===== src/rtl/gated_capture_sequencer_if.sv =====
// Control/config and capture-result signals of the gated capture sequencer.
// master drives the controls; slave is the sequencer.
interface gated_capture_sequencer_if #(
  parameter int unsigned WIN_W = 8,
  parameter int unsigned CNT_W = 8
);
  logic             cfg_we;
  logic             cfg_gate;
  logic             start;
  logic             abort;
  logic [WIN_W-1:0] win_len;
  logic             data;
  logic             sample;
  logic [CNT_W-1:0] count;
  logic             busy;
  logic             done;

  modport master (
    output cfg_we, cfg_gate, start, abort, win_len, data,
    input  sample, count, busy, done
  );

  modport slave (
    input  cfg_we, cfg_gate, start, abort, win_len, data,
    output sample, count, busy, done
  );
endinterface


===== src/rtl/gated_capture_sequencer.sv =====
// Sequences a gated sampling window: counts gate & data over win_len capture cycles,
// then pulses done. The gate register is reset to 1 and only writable when not busy.
module gated_capture_sequencer #(
  parameter int unsigned WIN_W = 8,
  parameter int unsigned CNT_W = 8
) (
  input  logic                     clk,
  input  logic                     rst_n,
  gated_capture_sequencer_if.slave bus
);

  typedef enum logic [1:0] {StIdle, StArm, StCapture, StDone} state_e;

  localparam logic [CNT_W-1:0] CntMax = '1;
  localparam logic [WIN_W-1:0] RemLast = WIN_W'(1);

  state_e           state_q, state_d;
  logic             gate_q, gate_d;
  logic [WIN_W-1:0] remaining_q, remaining_d;
  logic             sample_q, sample_d;
  logic [CNT_W-1:0] count_q, count_d;
  logic             hit;

  always_ff @(posedge clk or negedge rst_n) begin
    if (!rst_n) begin
      state_q     <= StIdle;
      gate_q      <= 1'b1;
      remaining_q <= '0;
      sample_q    <= 1'b0;
      count_q     <= '0;
    end else begin
      state_q     <= state_d;
      gate_q      <= gate_d;
      remaining_q <= remaining_d;
      sample_q    <= sample_d;
      count_q     <= count_d;
    end
  end

  always_comb begin
    state_d     = state_q;
    gate_d      = gate_q;
    remaining_d = remaining_q;
    sample_d    = sample_q;
    count_d     = count_q;
    hit         = gate_q & bus.data;

    unique case (state_q)
      StIdle: begin
        if (bus.cfg_we) begin
          gate_d = bus.cfg_gate;
        end
        // abort wins over a simultaneous start
        if (bus.start && !bus.abort) begin
          count_d  = '0;
          sample_d = 1'b0;
          if (bus.win_len != '0) begin
            state_d     = StArm;
            remaining_d = bus.win_len;
          end else begin
            state_d = StDone;
          end
        end
      end
      StArm: begin
        state_d = bus.abort ? StIdle : StCapture;
      end
      StCapture: begin
        if (bus.abort) begin
          state_d = StIdle;
        end else begin
          sample_d    = hit;
          remaining_d = remaining_q - RemLast;
          if (hit && (count_q != CntMax)) begin
            count_d = count_q + CNT_W'(1);
          end
          if (remaining_q == RemLast) begin
            state_d = StDone;
          end
        end
      end
      StDone: begin
        if (bus.cfg_we) begin
          gate_d = bus.cfg_gate;
        end
        state_d = StIdle;
      end
      default: state_d = StIdle;
    endcase
  end

  assign bus.sample = sample_q;
  assign bus.count  = count_q;
  assign bus.busy   = (state_q == StArm) || (state_q == StCapture);
  assign bus.done   = (state_q == StDone);

endmodule


===== src/flat_wrapper.sv =====
// flat-port wrapper written by rule: the top's interface ports become plain ports
module gated_capture_sequencer_flat 
#(
  parameter int unsigned WIN_W = 8,
  parameter int unsigned CNT_W = 8
)
  (clk, rst_n, bus_cfg_we, bus_cfg_gate, bus_start, bus_abort, bus_win_len, bus_data, bus_sample, bus_count, bus_busy, bus_done);
  gated_capture_sequencer_if #(.WIN_W(WIN_W), .CNT_W(CNT_W)) bus_i ();
  input  logic clk;
  input  logic rst_n;
  input wire logic [$bits(bus_i.cfg_we)-1:0] bus_cfg_we;
  input wire logic [$bits(bus_i.cfg_gate)-1:0] bus_cfg_gate;
  input wire logic [$bits(bus_i.start)-1:0] bus_start;
  input wire logic [$bits(bus_i.abort)-1:0] bus_abort;
  input wire logic [$bits(bus_i.win_len)-1:0] bus_win_len;
  input wire logic [$bits(bus_i.data)-1:0] bus_data;
  output wire logic [$bits(bus_i.sample)-1:0] bus_sample;
  output wire logic [$bits(bus_i.count)-1:0] bus_count;
  output wire logic [$bits(bus_i.busy)-1:0] bus_busy;
  output wire logic [$bits(bus_i.done)-1:0] bus_done;
  assign bus_i.cfg_we = bus_cfg_we;
  assign bus_i.cfg_gate = bus_cfg_gate;
  assign bus_i.start = bus_start;
  assign bus_i.abort = bus_abort;
  assign bus_i.win_len = bus_win_len;
  assign bus_i.data = bus_data;
  assign bus_sample = bus_i.sample;
  assign bus_count = bus_i.count;
  assign bus_busy = bus_i.busy;
  assign bus_done = bus_i.done;
  gated_capture_sequencer #(.WIN_W(WIN_W), .CNT_W(CNT_W)) u_core (.clk(clk), .rst_n(rst_n), .bus(bus_i));
endmodule

===== config.mk =====
export PLATFORM = asap7
export DESIGN_NAME = gated_capture_sequencer_flat
export DESIGN_NICKNAME = d
export VERILOG_FILES = /design/src/rtl/gated_capture_sequencer_if.sv /design/src/rtl/gated_capture_sequencer.sv /design/src/flat_wrapper.sv
export SDC_FILE = /design/constraint.sdc
export NUM_CORES = 1
export LEC_CHECK = 0
export ABC_AREA = 1
export ABC_CLOCK_PERIOD_IN_PS = 690
export BUFFER_PORTS_ARGS = -buffer_cell BUFx2_ASAP7_75t_R
export CORE_MARGIN = 1.5
export CORE_UTILIZATION = 61
export CORNER = WC
export CTS_BUF_LIST = BUFx16f_ASAP7_75t_R
export CTS_CLUSTER_DIAMETER = 50
export CTS_CLUSTER_SIZE = 20
export DETAILED_ROUTE_END_ITERATION = 10
export GPL_ROUTABILITY_DRIVEN = 0
export GPL_TIMING_DRIVEN = 0
export PLACE_DENSITY = 0.92
export SYNTH_ARGS = -nofsm -noshare
export SYNTH_HDL_FRONTEND = slang
export SYNTH_SLANG_ARGS = --single-unit

===== constraint.sdc =====
# times in ps, capacitances in fF
create_clock -name clk -period 690 [get_ports clk]
set_input_delay 69 -clock clk [delete_from_list [all_inputs] [get_ports clk]]
set_output_delay 69 -clock clk [all_outputs]
set_load 2 [all_outputs]

==> run_results.csv <==
group,metric,value,unit
global_route,grt_use_total,5.833,%
logic_synthesis,yosysUniqueCellTypes,28,
logic_synthesis,netlist_top_cells_area,"DFFASRHQNx1 (33%), OAI21x1 (11%), NOR2x1 (8.4%)",
logic_synthesis,yosysMostFrequentCell,"NOR2x1",
power_and_ir_drop,p_leak,285.5,nW
clock_tree,clk_pin_slew,14,ps
setup_path,crit_top_cell,"NAND2x2",
sta,slew_viol_final,0,
logic_synthesis,yosysTopAreaCell,"DFFASRHQNx1",
setup_path,worstSetupStartpointType,"flip-flop",
floorplanning,start_util,63.23,%
setup_path,cp_slowest_cell,"DFFASRHQNx1",
setup_path,arrival,404,ps
global_route,grt_pass1_wl,644,um
floorplanning,die_area,83.34,sq um
status,status,"finished clean",
floorplanning,die_y,9.129,um
sta,hold_violations,0,
global_route,grt_pass1_vias,1490,
logic_synthesis,yosys_most_used_dff,"DFFASRHQNx1",
sta,finalClockSkew,2.117,ps
sta,setup_slack,303.8,ps
clock_tree,numCtsBuffers,3,
clock_tree,cts_tree,"done",
layout,antenna_cells,0,
sta,tightest_slew,137.1,ps
job,cap_violations,0,
drt,wl_per_cell,1.417,um
global_route,gr-usage-m3,12.41,%
drt,dr.pass1.iters,4,
drt,drt_iter0_drc,20,
global_route,m2_usage,11.62,%
global_route,grt_busiest_layer,"M3",
global_route,use_m4,1.475,%
placed_design,place_ws,303.5,ps
drt,ant_nets,0,
drt,viasPerCell,5.703,
floorplanning,core,36.25,sq um
logic_synthesis,synth-seq-area-share,33.08,%
floorplanning,die_w,9.129,um
setup_path,path_class,"flip-flop to flip-flop",
sta,setup_violations,0,
clock_tree,post-cts-setup-buffer-count,0,
clock_tree,root_buffer,"BUFx16f",
setup_path,crit_path_max_fanout,10,
layout,nFillCells,188,
layout,area_delta_synth_final,21.37,%
logic_synthesis,syn_area,22.92,sq um
power_and_ir_drop,p_per_area,4247,nW/um^2
floorplanning,boundaryPins,26,
clock_tree,clock_path_buffers,2,
power_and_ir_drop,ir_drop,1.653,mV
clock_tree,cts.sinks,20,
clock_tree,h-tree-depth,1,
logic_synthesis,synth_seq_cells,20,
drt,vias,1517,
logic_synthesis,avgSynthCellArea,0.1310,sq um
logic_synthesis,synthCells,175,
setup_path,crit_path_max_incr_delay,111,ps
placed_design,io_buffer_count,25,
logic_synthesis,ys_async_sr_fraction,100.0,%
setup_path,cp.required,707,ps
setup_path,cp-end-kind,"flip-flop",
sta,rsz0062_at_grt,"no",
logic_synthesis,synth.top_cells.by_count,"NOR2x1 (22), OAI21x1 (21), DFFASRHQNx1 (20), NAND2x1 (20), INVx1 (18)",
clock_tree,cts-resized-gates,0,
worst_hold_path,worst_hold_path_type,"input port to asynchronous set/reset pin",
sta,period_share,55.97,%
logic_synthesis,synth_top_area_share,33.08,%
sta,maxSlewHeadroom,57.15,%
drt,route.detailed.drc,0,
sta,finalSetupTns,0,ps
global_route,grt.overflow.total,0,
setup_path,crit_chain,"NOR2x2 > NAND2x2 > OAI21x1 > AOI21x1 > BUFx12f > NAND2x2 > NAND2x2",
clock_tree,cts_hold_buffers,0,
sta,fmax,2589,MHz
drt,drt_wl_total,377,um
clock_tree,insertion_delay,50,ps
floorplanning,num_rows,22,
logic_synthesis,synth_warnings,1,
layout,nets,239,
global_route,grt_max_degree,21,
placed_design,dp_hpwl,312.2,um
sta,period_minus_slack,386.2,ps
layout,drive_gt1_share,36.04,%
## stage by stage
stage	std cells	power [W]	hold slack [ps]	instance area (sq um)	util, %
finish	266	0.0001181	40.41	27.82	76.75
global route	266	0.0001224	45.39	27.82	76.75
CTS	266	0.0001188	42.90	27.82	76.75
detailed placement	263	0.00008534	97.42	26.86	74.09
global placement	263	0.00008468	94.88	26.86	74.09
floorplan	194	0.00007737	26.16	23.75	-
## path summary, 6_finish.rpt
path                       cells after the start           startpoint                   to  slack, ps
setup reg to reg                               7  u_core.bus.count[0]  u_core.bus.count[6]        304
min in group clk                               2         bus_cfg_gate        u_core.gate_q         52
setup / recovery                               7  u_core.bus.count[0]  u_core.bus.count[6]        304
hold reg to reg                                1  u_core.bus.count[1]  u_core.bus.count[1]         98
hold / removal                                 1                rst_n  u_core.bus.count[7]         40
max in group asynchronous                      1                rst_n        u_core.gate_q        583
## report_power, final
part	internal [W]	switching, W	total, W	leakage (nW)
sequential	0.0000298	0.00000653	0.0000364	44.2
clock	0.0000235	0.00000968	0.0000332	21.2
combinational	0.0000207	0.0000276	0.0000485	220
## per-layer routing
metal  wire length [um]  vias to the layer above
M1                    -                      624
M2                  132                      802
M3                  197                       71
M4                   27                       20
M5                   19                        0
M6                    0                        0
M7                    0                        -
## placed cells by master (no fill, tap or decap), types with 6 or more instances in the layout
cell,instances
AND2x2,13
AO21x1,6
BUFx2,26
DFFASRHQNx1,20
INVx1,18
NAND2x1,20
NAND2x2,7
NOR2x1,22
NOR2x2,7
OA21x2,9
OAI21x1,21
TIEHIx1,20
## area by class of cell
cell class / instances / area (sq um) / area share (%)
Buffer: 5 / 0.6853 / 2.463
Clock buffer: 3 / 0.9623 / 3.459
Inverter: 24 / 1.152 / 4.140
Multi-Input combinational cell: 125 / 13.46 / 48.38
Sequential cell: 20 / 7.582 / 27.25
Tap cell: 44 / 1.283 / 4.612
Tie cell: 20 / 0.8748 / 3.145
Timing Repair Buffer: 25 / 1.823 / 6.551
## cell families (layout without fill, tap and decap cells)
| family | after synthesis | count (layout) | synth area share, % |
|---|---|---|---|
| AND/OR/NAND/NOR | 79 | 79 | 35.69 |
| XOR/XNOR | 3 | 3 | 2.099 |
| AO/OA/AOI/OAI | 43 | 43 | 20.93 |
| other | 1 | 20 | 0.1908 |
| flip-flops | 20 | 20 | 33.08 |
| buffers and inverters | 29 | 57 | 8.015 |
## state kept, by name, indices dropped and copies added, names as in the netlist
| signal | cells |
|---|---|
| u_core.bus.count | 8 |
| u_core.remaining_q | 8 |
| u_core.state_q | 2 |
| u_core.bus.sample | 1 |
| u_core.gate_q | 1 |
## critical path, delay by kind of cell, from the launching register on
kind                   cells  cell delay [ps]
AOI/OAI and AO/OA          2               66
buffers and inverters      1               47
DFF                        1              111
and+or+nand+nor            4              126
Note: power is estimated with default switching activity, not from simulation.
